## src/rtl/mem_access_unit.sv

```systemverilog
// MEM-stage data-memory access: turns EX/MEM control into a req/ack transaction and registers MEM/WB.
// Latency: non-memory ops 1 cycle; memory ops 1 accept cycle + BUSY cycles until ack (minimum 2).
// Backpressure: o_stall holds the pipeline while a transaction is outstanding; i_step freezes acceptance in IDLE only.
module mem_access_unit #(
    parameter int NB_DATA = 32,
    parameter int NB_REG  = 5
) (
    input  logic               clk,
    input  logic               i_reset,
    input  logic               i_step,
    input  logic               i_mem2reg,
    input  logic               i_memWrite,
    input  logic               i_regWrite,
    input  logic [1:0]         i_width,
    input  logic               i_sign_flag,
    input  logic [NB_DATA-1:0] i_result,
    input  logic [NB_DATA-1:0] i_data4Mem,
    input  logic [NB_REG-1:0]  i_write_reg,
    output logic               o_stall,
    output logic               o_misaligned,
    output logic               o_dmem_req,
    output logic               o_dmem_we,
    output logic [NB_DATA-1:0] o_dmem_addr,
    output logic [3:0]         o_dmem_be,
    output logic [NB_DATA-1:0] o_dmem_wdata,
    input  logic [NB_DATA-1:0] i_dmem_rdata,
    input  logic               i_dmem_ack,
    output logic               o_regWrite,
    output logic               o_mem2reg,
    output logic [NB_DATA-1:0] o_wb_data,
    output logic [NB_REG-1:0]  o_write_reg
);

    typedef enum logic {IDLE, BUSY} state_t;

    state_t              state;
    logic [1:0]          addr_lo_q;
    logic [1:0]          width_q;
    logic                sign_q;
    logic                load_q;
    logic                regwrite_q;
    logic [NB_REG-1:0]   write_reg_q;

    logic                mem_op;
    logic                misaligned;
    logic                accept;
    logic [3:0]          be_c;
    logic [NB_DATA-1:0]  wdata_c;
    logic [NB_DATA-1:0]  lane;
    logic [NB_DATA-1:0]  load_c;

    // Decode the incoming entry: alignment check, byte enables and lane-replicated store data.
    always_comb begin
        mem_op     = i_mem2reg | i_memWrite;
        misaligned = 1'b0;
        be_c       = 4'b1111;
        wdata_c    = i_data4Mem;
        case (i_width)
            2'b00: begin
                be_c    = 4'b0001 << i_result[1:0];
                wdata_c = {4{i_data4Mem[7:0]}};
            end
            2'b01: begin
                misaligned = i_result[0];
                be_c       = i_result[1] ? 4'b1100 : 4'b0011;
                wdata_c    = {2{i_data4Mem[15:0]}};
            end
            default: begin
                misaligned = |i_result[1:0];
            end
        endcase
        accept  = (state == IDLE) && !i_step && mem_op && !misaligned;
        // Stall is combinational so the upstream register holds in the very cycle an op is taken.
        o_stall = i_reset & (accept | ((state == BUSY) & ~i_dmem_ack));
    end

    // Align and extend returned load data using the offset/width latched at acceptance.
    always_comb begin
        lane   = i_dmem_rdata >> {addr_lo_q, 3'b000};
        load_c = i_dmem_rdata;
        case (width_q)
            2'b00:   load_c = sign_q ? {{24{lane[7]}}, lane[7:0]}   : {24'b0, lane[7:0]};
            2'b01:   load_c = sign_q ? {{16{lane[15]}}, lane[15:0]} : {16'b0, lane[15:0]};
            default: load_c = i_dmem_rdata;
        endcase
    end

    // Transaction FSM with registered memory-port and MEM/WB outputs.
    always_ff @(posedge clk or negedge i_reset) begin
        if (!i_reset) begin
            state        <= IDLE;
            addr_lo_q    <= '0;
            width_q      <= '0;
            sign_q       <= 1'b0;
            load_q       <= 1'b0;
            regwrite_q   <= 1'b0;
            write_reg_q  <= '0;
            o_misaligned <= 1'b0;
            o_dmem_req   <= 1'b0;
            o_dmem_we    <= 1'b0;
            o_dmem_addr  <= '0;
            o_dmem_be    <= '0;
            o_dmem_wdata <= '0;
            o_regWrite   <= 1'b0;
            o_mem2reg    <= 1'b0;
            o_wb_data    <= '0;
            o_write_reg  <= '0;
        end else begin
            o_misaligned <= 1'b0;
            case (state)
                IDLE: begin
                    if (!i_step) begin
                        if (!mem_op) begin
                            o_regWrite  <= i_regWrite;
                            o_mem2reg   <= 1'b0;
                            o_wb_data   <= i_result;
                            o_write_reg <= i_write_reg;
                        end else if (misaligned) begin
                            // Dropped access: bubble into MEM/WB, flag it for one cycle.
                            o_misaligned <= 1'b1;
                            o_regWrite   <= 1'b0;
                            o_mem2reg    <= 1'b0;
                        end else begin
                            state        <= BUSY;
                            addr_lo_q    <= i_result[1:0];
                            width_q      <= i_width;
                            sign_q       <= i_sign_flag;
                            load_q       <= i_mem2reg;
                            regwrite_q   <= i_regWrite;
                            write_reg_q  <= i_write_reg;
                            o_dmem_req   <= 1'b1;
                            o_dmem_we    <= i_memWrite;
                            o_dmem_addr  <= {i_result[NB_DATA-1:2], 2'b00};
                            o_dmem_be    <= be_c;
                            o_dmem_wdata <= wdata_c;
                            o_regWrite   <= 1'b0;
                            o_mem2reg    <= 1'b0;
                        end
                    end
                end
                BUSY: begin
                    // i_step is deliberately ignored here: an issued transaction always retires.
                    if (i_dmem_ack) begin
                        state       <= IDLE;
                        o_dmem_req  <= 1'b0;
                        o_regWrite  <= regwrite_q;
                        o_mem2reg   <= load_q;
                        o_wb_data   <= load_q ? load_c : '0;
                        o_write_reg <= write_reg_q;
                    end
                end
                default: state <= IDLE;
            endcase
        end
    end

endmodule

```

## config.mk

```make
export PLATFORM = ihp-sg13g2
export DESIGN_NAME = mem_access_unit
export DESIGN_NICKNAME = d
export VERILOG_FILES = /design/src/rtl/mem_access_unit.sv
export SDC_FILE = /design/constraint.sdc
export NUM_CORES = 1
export LEC_CHECK = 0
export ABC_AREA = 1
export BUFFER_PORTS_ARGS = -buffer_cell sg13g2_buf_2
export CORE_MARGIN = 35
export CORE_UTILIZATION = 53
export CTS_BUF_LIST = sg13g2_buf_8
export DETAILED_ROUTE_END_ITERATION = 12
export PLACE_DENSITY = 0.83
export SYNTH_ARGS = -nofsm -noshare
export SYNTH_HDL_FRONTEND = slang
export SYNTH_SLANG_ARGS = --single-unit
export TNS_END_PERCENT = 1
```

## constraint.sdc

```tcl
create_clock -name clk -period 1.9 [get_ports clk]
set_input_delay 0.57 -clock clk [delete_from_list [all_inputs] [get_ports clk]]
set_output_delay 0.57 -clock clk [all_outputs]
set_load 0.005 [all_outputs]
```

==> flow_summary_export.csv, run 1 <==
group,metric,value,unit
floorplanning,rows,37,
cts,root_buffer,"buf_8",
critical_path,r2r_end,"o_wb_data[30]",
finish,fin_util,71.3,%
synth,post-synth-top-area-cell,"dfrbpq_1",
global_routing,globalRouteTotalUtil,9.12,%
sta,finalCritPeriodShare,96.2,%
hold_path,min_from,"regwrite_q",
global_routing,grt_max_degree,17,
hold_path,holdPathEnd,"regwrite_q",
critical_path,critPathArrivalTime,1260,ps
sta,rsz0062_at_grt,"no",
run,cap_violations,0,
finish,drive_gt1_share,28.5,%
cts,postCtsSetupBuffers,0,
critical_path,path_buf_inv,3,
global_routing,grt_pass1_wl,45.8,mm
detailed_routing,ant_nets,0,
cts,cts-resized-gates,0,
sta,worst_pin_slew,379,ps
placed_design,hpwlAfterDp,26.3,mm
floorplanning,die_y,214,um
cts,insertion_delay,300,ps
global_routing,grt_overflow,0,
finish,fin_nets,1101,
detailed_routing,first_pass_iters,5,
global_routing,grt_pass1_vias,6024,
global_routing,grt_antenna_before_repair,0,
finish,antenna_cells,0,
floorplanning,fp.dieW,214,um
critical_path,r2r-start,"width_q[1]",
finish,fill_cells,919,
sta,drv_slew,0,
status,status,"complete, but fails checks",
detailed_routing,wire_per_inst,32.5,um
floorplanning,die-area,45900,um^2
floorplanning,start_util,54.7,%
sta,drv_fanout,1,
pwr,p_int,7.02,mW
pwr,p_sw,2.05,mW
critical_path,slowest_delay,150,ps
cts,clock-sinks,121,
synth,yosysTopAreaCellShare,53.8,%
pwr,clkPwrFrac,30.7,%
floorplanning,io_pins,222,
floorplanning,core_area,20100,um^2
synth,yosysWarnings,1,
pwr,combPwrFrac,18.6,%
detailed_routing,drtIter0Drc,409,
status,violations,"fanout limit",
detailed_routing,viasPerCell,5.90,
critical_path,reg2reg_depth,9,
cts,tritoncts,"built",
cts,clkSlewWorstSetupHoldPaths,20,ps
sta,hold-worst-slack,290,ps
critical_path,start_kind,"input pin",
synth,ys_seq_area_share,53.8,%
cts,hold_buffers,0,
pwr,power_frac_seq,50.7,%
synth,yosysUniqueCellTypes,27,
sta,clock_skew,6.94,ps
pwr,power.density,632,nW/um^2
critical_path,critical_path_class,"in2out",
critical_path,cp_max_fo,6,
sta,slew_headroom,84.9,%
cts,cts_max_level,5,
detailed_routing,post-route-drc-count,0,
pwr,vdd_drop_max,9.81,mV
critical_path,crit_chain,"buf_2 > nor2_2 > inv_4 > a22oi_1 > nand2_2 > o21ai_1 > and2_1 > buf_2",
floorplanning,n_tap_cell,0,
sta,period_minus_slack,1830,ps
detailed_routing,num_vias,5866,
placed_design,dpl-instance-area,13200,um^2
synth,synthesis.area,11000,um^2
cts,numCtsBuffers,49,
sta,setup_viol,0,
synth,synth_area_per_cell,16.3,um^2
hold_path,hold_class,"reg2reg",
finish,largestRegisters,"o_dmem_wdata x32, o_wb_data x32, o_dmem_addr x30",
hold_path,holdPathStages,2,
critical_path,r2r_setup_slack,500,ps
critical_path,crit_top_cell,"buf_2",
pwr,switching_share,22.6,%
placed_design,gp_congestion,0.617,
cts,cts_buffer_depth,3,
finish,final_area,14400,um^2
pwr,total_power,9.07,mW
placed_design,portBuffers,219,
detailed_routing,routed_wl,32.3,mm
finish,seq_area,5930,um^2
synth,synth.area.top_cells,"dfrbpq_1 (54%), nand2_1 (9.3%), mux2_1 (6.8%)",
synth,synth_seq_cells,121,
finish,area_growth,30.3,%
pwr,leakagePower,472,nW
synth,syn-instance-count,677,
finish,multi_input_area,4230,um^2
critical_path,cp_slowest_cell,"a22oi_1",
critical_path,required,1330,ps
critical_path,cp_top_family,"simple AND/OR/NAND/NOR gates",
sta,fin_setup_tns,0,ps
sta,max_freq,0.547,GHz
sta,hold_violations,0,
critical_path,endpoint_kind,"output port",
## cell type report
class                           instances  share of cell area [%]
Sequential cell                       121                    41.3
Multi-Input combinational cell        447                    29.5
Timing Repair Buffer                  305                    18.3
Clock buffer                           49                    8.05
Inverter                               64                    2.50
Clock inverter                          7                   0.265
Tie cell                                2                   0.101
## layout by cell type, fill, tap and decap left out
cell	instances
nor2b_1	3
a21o_1	9
inv_4	1
a22oi_1	21
nor2b_2	1
a21oi_1	76
buf_1	82
nand4_1	2
nor2_1	41
buf_4	1
nand2_2	5
inv_2	3
nand3b_1	1
nor2_2	2
tielo	2
inv_1	67
nand3_1	8
nand2b_1	9
dfrbpq_1	121
mux2_1	41
buf_2	222
nand2_1	141
nor3_1	9
a221oi_1	8
and2_1	1
buf_8	49
o21ai_1	69
## routing by layer
layer | GRT usage (%) | wire [um] | up-vias
Metal1 | - | - | 2981
Metal4 | 0.496 | 1330 | 6
Metal2 | 20.6 | 15200 | 2691
Metal5 | 0 | 69 | -
Metal3 | 15.9 | 15700 | 188
## per-stage QoR
| stage | setup slack [ps] | instances |
|---|---|---|
| final | 71.4 | 995 |
| after global routing | 2.97 | 995 |
| after CTS | 60.8 | 994 |
| after detailed placement | 27.5 | 938 |
| after global placement | 86.9 | 938 |
| after floorplan | 107 | 678 |
## Yosys cell counts (all sizes together)
master / count
nand4: 2
o21ai: 69
tielo: 1
a21o: 9
mux2: 41
a21oi: 76
inv: 64
nand3b: 1
buf: 44
nor3: 9
a221oi: 8
nand2b: 9
nand2: 146
a22oi: 21
nor2b: 4
nand3: 8
dfrbpq: 121
and2: 1
nor2: 43
## worst min-delay path: cells and delay by family (launching register included)
kind            cells  cell delay [ps]
compound gates      1               40
flops               1              180
simple gates        1               40
## cells by family after synthesis
group / synth area share [%]
AOI/OAI and AO/OA: 16.1
buffers and inverters: 7.66
DFF: 53.8
muxes: 6.76
other: 0.0659
and+or+nand+nor: 15.6
## worst max path at each step
stage | end | depth (start not counted) | from | slack [ps]
6_report | o_stall | 8 | i_width[1] | 70
2_1_floorplan | o_stall | 7 | i_width[0] | 110
5_1_grt | o_stall | 8 | i_width[1] | 3
4_1_cts | o_stall | 8 | i_width[1] | 60
3_5_place_dp | write_reg_q[3] | 10 | i_width[1] | 30
3_3_place_gp | write_reg_q[3] | 10 | i_mem2reg | 90
## power groups by stage
stage          Combinational [mW]  Clock (mW)  Sequential, mW
3_3_place_gp                 1.65           0            4.60
3_5_place_dp                 1.69           0            4.61
5_1_grt                      1.87        2.92            4.64
6_report                     1.68        2.79            4.60
2_1_floorplan               0.788           0            4.56
4_1_cts                      1.71        2.80            4.60
No activity file was read; power rests on OpenSTA's default activity.
==> inputs of run 2 (changes only) <==
--- a/config.mk
+++ b/config.mk
@@ -5,10 +5,10 @@
 export SDC_FILE = /design/constraint.sdc
 export NUM_CORES = 1
 export LEC_CHECK = 0
-export ABC_AREA = 1
+export ABC_AREA = 0
 export BUFFER_PORTS_ARGS = -buffer_cell sg13g2_buf_2
 export CORE_MARGIN = 35
-export CORE_UTILIZATION = 53
+export CORE_UTILIZATION = 54
 export CTS_BUF_LIST = sg13g2_buf_8
 export DETAILED_ROUTE_END_ITERATION = 12
 export PLACE_DENSITY = 0.83
==> flow_summary_export.csv, run 2 <==
group,metric,value,unit
status,status,"complete, but fails checks",
status,violations,"fanout limit",
detailed_routing,ant_nets,0,
global_routing,grt_overflow,0,
finish,fin_nets,1082,
synth,yosysWarnings,1,
synth,synth_seq_cells,121,
synth,ys_seq_area_share,50.7,%
cts,tritoncts,"built",
cts,clock-sinks,121,
synth,synth_most_common_cell,"dfrbpq_1",
hold_path,hold_class,"reg2reg",
critical_path,required,1330,ps
global_routing,grt_antenna_before_repair,0,
global_routing,grt_pass1_vias,6258,
finish,final_area,14900,um^2
placed_design,hpwlAfterDp,28.3,mm
synth,yosysUniqueCellTypes,29,
sta,worst_pin_slew,354,ps
floorplanning,die_y,217,um
sta,clock_skew,4.97,ps
floorplanning,start_util,55.5,%
sta,setup_viol,0,
finish,drive_gt1_share,28.0,%
critical_path,critPathArrivalTime,1250,ps
floorplanning,fp.dieW,217,um
cts,numCtsBuffers,49,
sta,max_freq,0.550,GHz
critical_path,startpoint,"i_result[0]",
sta,drv_slew,0,
critical_path,r2r_end,"o_wb_data[30]",
pwr,power.density,621,nW/um^2
sta,finalCritPeriodShare,95.7,%
sta,drv_fanout,1,
global_routing,globalRouteTotalUtil,9.29,%
critical_path,endpoint_kind,"output port",
cts,hold_buffers,0,
synth,yosys-top-cells-count,"dfrbpq_1 (121), mux2_1 (62), o21ai_1 (53)",
floorplanning,rows,38,
cts,clkSlewWorstSetupHoldPaths,20,ps
sta,hold_violations,0,
pwr,vdd_drop_max,12.1,mV
critical_path,reg2reg_depth,7,
synth,synth.area.top_cells,"dfrbpq_1 (51%), mux2_1 (9.6%), a221oi_1 (4.2%)",
finish,largestRegisters,"o_dmem_wdata x32, o_wb_data x32, o_dmem_addr x30",
synth,post-synth-top-area-cell,"dfrbpq_1",
critical_path,r2r_setup_slack,450,ps
run,cap_violations,0,
floorplanning,io_pins,222,
finish,multi_input_area,4860,um^2
critical_path,critical_path_class,"in2out",
floorplanning,n_tap_cell,0,
placed_design,portBuffers,219,
global_routing,grt_max_degree,17,
placed_design,dp_slack,43.9,ps
detailed_routing,routed_wl,34.7,mm
synth,synthFlopType,"dfrbpq_1",
detailed_routing,first_pass_iters,5,
finish,most-common-layout-cells,"buf_2 (219), dfrbpq_1 (121), buf_1 (101)",
cts,insertion_delay,300,ps
detailed_routing,viasPerCell,6.51,
sta,slew_headroom,85.9,%
sta,fin_setup_tns,0,ps
synth,synth_area_per_cell,17.8,um^2
finish,fill_cells,975,
sta,layout_setup_ws,81.8,ps
synth,syn-instance-count,659,
pwr,leakagePower,500,nW
detailed_routing,post-route-drc-count,0,
synth,yosysTopAreaCellShare,50.7,%
critical_path,cp_max_fo,6,
floorplanning,die-area,47200,um^2
detailed_routing,drtIter0Drc,461,
finish,antenna_cells,0,
detailed_routing,num_vias,6353,
critical_path,crit_path_end,"o_stall",
finish,seq_area,5930,um^2
global_routing,grt_pass1_wl,49.2,mm
synth,synthesis.area,11700,um^2
cts,root_buffer,"buf_8",
sta,period_minus_slack,1820,ps
finish,area_growth,27.7,%
detailed_routing,wire_per_inst,35.6,um
critical_path,start_kind,"input pin",
placed_design,dpl-instance-area,13700,um^2
cts,cts_max_level,5,
placed_design,gp_congestion,0.595,
sta,rsz0062_at_grt,"no",
cts,cts_buffer_depth,3,
floorplanning,core_area,21100,um^2
critical_path,r2r-start,"state",
finish,final_common_cell,"buf_2",
-- run 2: cell types whose count changed after synthesis, sizes merged, moves of 9 or more --
cell	before	now
nand2	146	50
nor2b	4	43
nor2	43	5
inv	64	36
a21oi	76	49
a221oi	8	34
and2	1	24
mux2	41	62
buf	44	62
o21ai	69	53
nand3b	1	14
nand2b	9	20
nor3	9	18
nor4	0	9
-- run 2: routing by layer --
metal | global-route usage, % | vias to the layer above | routed length (um)
Metal1 | - | 3065 | -
Metal2 | 22.4 | 3011 | 17200
Metal3 | 15.1 | 277 | 15700
Metal4 | 0.443 | 0 | 1780
Metal5 | 0 | - | 0
-- run 2: how the worst min path moves through the flow --
| stage | from | endpoint | slack [ps] | depth (start not counted) |
|---|---|---|---|---|
| detailed placement | o_dmem_wdata[8] | o_dmem_wdata[8] | 280 | 2 |
| CTS | o_dmem_wdata[22] | o_dmem_wdata[22] | 280 | 2 |
| global placement | o_dmem_wdata[23] | o_dmem_wdata[23] | 270 | 2 |
| floorplan | o_dmem_wdata[10] | o_dmem_wdata[10] | 270 | 2 |
| finish | o_dmem_wdata[22] | o_dmem_wdata[22] | 280 | 2 |
| global route | o_dmem_wdata[8] | o_dmem_wdata[8] | 290 | 2 |
-- run 2: cell families (layout without fill, tap and decap cells) --
family                 Yosys count  in the layout  synth area share (%)
buffers and inverters           98            414                  7.75
AND/OR/NAND/NOR                219            219                  17.4
flip-flops                     121            121                  50.7
multiplexers                    63             63                  9.94
other                            1              2                0.0620
AO/OA/AOI/OAI                  157            157                  14.2
-- run 2: stage by stage --
step	power [mW]	std cells	hold WS, ps	utilization, %
2_1_floorplan	5.54	660	270	-
3_5_place_dp	6.52	917	276	65.0
4_1_cts	9.31	973	283	70.7
6_report	9.28	976	281	70.8
3_3_place_gp	6.43	917	272	65.0
5_1_grt	9.64	976	293	70.8
-- run 2: cell type report --
class | count | area share (%)
flip-flops and latches | 121 | 39.7
multi-input cells | 439 | 32.5
repair buffers | 322 | 18.4
clock buffers | 49 | 7.74
inverters | 36 | 1.31
clock inverters | 7 | 0.255
tie cells | 2 | 0.0972
-- run 2: worst max-delay path: stages --
cell	delay, ps
buf_4	70
o21ai_1	130
nand4_1	180
o21ai_1	90
and2_1	110
buf_2	80
-- run 2: report_power, final --
part	switching [mW]	internal, mW
logic	0.947	0.913
clock network	0.880	1.89
registers	0.270	4.38
total	2.10	7.18
-- run 2: repair_timing --
| action | CTS | global route |
|---|---|---|
| gates resized for setup | 0 | 1 |
| setup buffers | 0 | 3 |
| endpoints found under the setup margin | 0 | 1 |
| endpoints found under the hold margin | 0 | 0 |
==> inputs of run 3 (changes only) <==
--- a/config.mk
+++ b/config.mk
@@ -5,13 +5,13 @@
 export SDC_FILE = /design/constraint.sdc
 export NUM_CORES = 1
 export LEC_CHECK = 0
-export ABC_AREA = 0
+export ABC_AREA = 1
 export BUFFER_PORTS_ARGS = -buffer_cell sg13g2_buf_2
 export CORE_MARGIN = 35
-export CORE_UTILIZATION = 54
+export CORE_UTILIZATION = 48
 export CTS_BUF_LIST = sg13g2_buf_8
 export DETAILED_ROUTE_END_ITERATION = 12
-export PLACE_DENSITY = 0.83
+export PLACE_DENSITY = 0.79
 export SYNTH_ARGS = -nofsm -noshare
 export SYNTH_HDL_FRONTEND = slang
 export SYNTH_SLANG_ARGS = --single-unit
==> constraint.sdc (replaced) <==
create_clock -name clk -period 1.55 [get_ports clk]
set_input_delay 0.465 -clock clk [delete_from_list [all_inputs] [get_ports clk]]
set_output_delay 0.465 -clock clk [all_outputs]
set_load 0.005 [all_outputs]
==> flow_summary_export.csv, run 3 (same netlist as run 1, synthesis figures left out) <==
group,metric,value,unit
status,status,"complete, but fails checks",
status,violations,"fanout limit, setup timing",
critical_path,r2r_end,"o_wb_data[11]",
run,cap_violations,0,
sta,slew_headroom,87.2,%
placed_design,gp_congestion,0.611,
detailed_routing,viasPerCell,5.74,
finish,area_growth,33.0,%
sta,setup_viol,1,
pwr,total_power,11.1,mW
cts,clkSlewWorstSetupHoldPaths,20,ps
placed_design,portBuffers,219,
hold_path,min_from,"o_dmem_wdata[24]",
floorplanning,n_tap_cell,0,
sta,layout_setup_ws,-11.9,ps
finish,most-common-layout-cells,"buf_2 (230), nand2_1 (141), dfrbpq_1 (121)",
cts,clock-sinks,121,
sta,hold_violations,0,
sta,clock_skew,4.48,ps
sta,finalCritPeriodShare,101,%
sta,drv_fanout,1,
cts,insertion_delay,300,ps
global_routing,grt_antenna_before_repair,0,
floorplanning,io_pins,222,
hold_path,holdPathStages,2,
placed_design,hpwlAfterDp,26.5,mm
cts,cts_max_level,5,
sta,rsz0062_at_grt,"yes",
sta,max_freq,0.640,GHz
sta,period_minus_slack,1560,ps
finish,fin_util,65.7,%
global_routing,grt_pass1_wl,45.1,mm
finish,drive_gt1_share,29.9,%
hold_path,holdPathEnd,"o_dmem_wdata[24]",
cts,numCtsBuffers,49,
critical_path,endpoint_kind,"output port",
detailed_routing,post-route-drc-count,0,
sta,worst_pin_slew,321,ps
floorplanning,core_area,22300,um^2
critical_path,reg2reg_depth,9,
detailed_routing,first_pass_iters,4,
finish,final_common_cell,"buf_2",
critical_path,r2r-start,"addr_lo_q[0]",
critical_path,critical_path_class,"in2out",
floorplanning,die-area,49100,um^2
cts,root_buffer,"buf_8",
floorplanning,fp.dieW,221,um
sta,hold-worst-slack,288,ps
global_routing,grt_overflow,0,
pwr,leakagePower,589,nW
critical_path,critPathArrivalTime,1100,ps
cts,tritoncts,"built",
detailed_routing,wire_per_inst,31.5,um
floorplanning,rows,39,
pwr,power.density,759,nW/um^2
finish,fin_nets,1119,
pwr,vdd_drop_max,9.08,mV
global_routing,grt_max_degree,17,
critical_path,cp_max_fo,2,
hold_path,hold_class,"reg2reg",
cts,cts_buffer_depth,3,
global_routing,grt_pass1_vias,6027,
detailed_routing,num_vias,5817,
global_routing,globalRouteTotalUtil,8.47,%
detailed_routing,ant_nets,0,
finish,largestRegisters,"o_dmem_wdata x32, o_wb_data x32, o_dmem_addr x30",
critical_path,required,1080,ps
sta,fin_setup_tns,-11.9,ps
detailed_routing,routed_wl,31.9,mm
critical_path,start_kind,"input pin",
critical_path,r2r_setup_slack,300,ps
sta,drv_slew,0,
detailed_routing,drtIter0Drc,292,
floorplanning,start_util,49.4,%
finish,antenna_cells,0,
floorplanning,die_y,221,um
[run 3: through the flow]
stage	instances	setup WS, ps	area, um^2
after global placement	955	-12.1	13400
after detailed placement	955	-67.6	13400
after CTS	1011	-9.50	14600
after floorplan	678	-12.9	11000
after global routing	1013	-102	14600
final	1013	-11.9	14600
[run 3: metal layers]
metal	track usage, %	routed length (um)
Metal3	15.3	15900
Metal4	0.186	951
Metal5	0	37
Metal2	18.7	15000
[run 3: how the worst max path moves through the flow]
stage | end | from | depth (start not counted) | slack [ps]
after floorplan | o_stall | i_width[1] | 7 | -10
after global placement | o_stall | i_width[1] | 8 | -10
after detailed placement | o_dmem_wdata[2] | i_mem2reg | 10 | -70
after CTS | o_stall | i_width[1] | 8 | -9
after global routing | o_stall | i_width[0] | 8 | -100
final | o_stall | i_width[0] | 8 | -10
[run 3: power by group]
group	switching [mW]	internal, mW	total [mW]
Clock	1.06	2.32	3.38
Sequential	0.316	5.32	5.64
Combinational	1.10	1.01	2.11
[run 3: critical path, stage by stage]
cell,delay (ps)
buf_16,60
nor2_2,80
inv_4,30
a22oi_1,130
nand2_2,80
o21ai_1,50
and2_1,110
buf_2,80
[run 3: layout make-up]
| class | instances | area (um^2) |
|---|---|---|
| Fill cell | 1099 | 7640 |
| Sequential cell | 121 | 5930 |
| Tie cell | 2 | 14.5 |
| Timing Repair Buffer | 323 | 2910 |
| Inverter | 64 | 359 |
| Multi-Input combinational cell | 447 | 4240 |
| Clock buffer | 49 | 1160 |
| Clock inverter | 7 | 38.1 |
[run 3: repair_timing]
action / 4_1_cts / 5_1_grt
setup buffers: 0 / 2
setup endpoints to repair: 1 / 1
hold buffers: 0 / 0
pin swaps: 0 / 4
resized for setup: 4 / 1
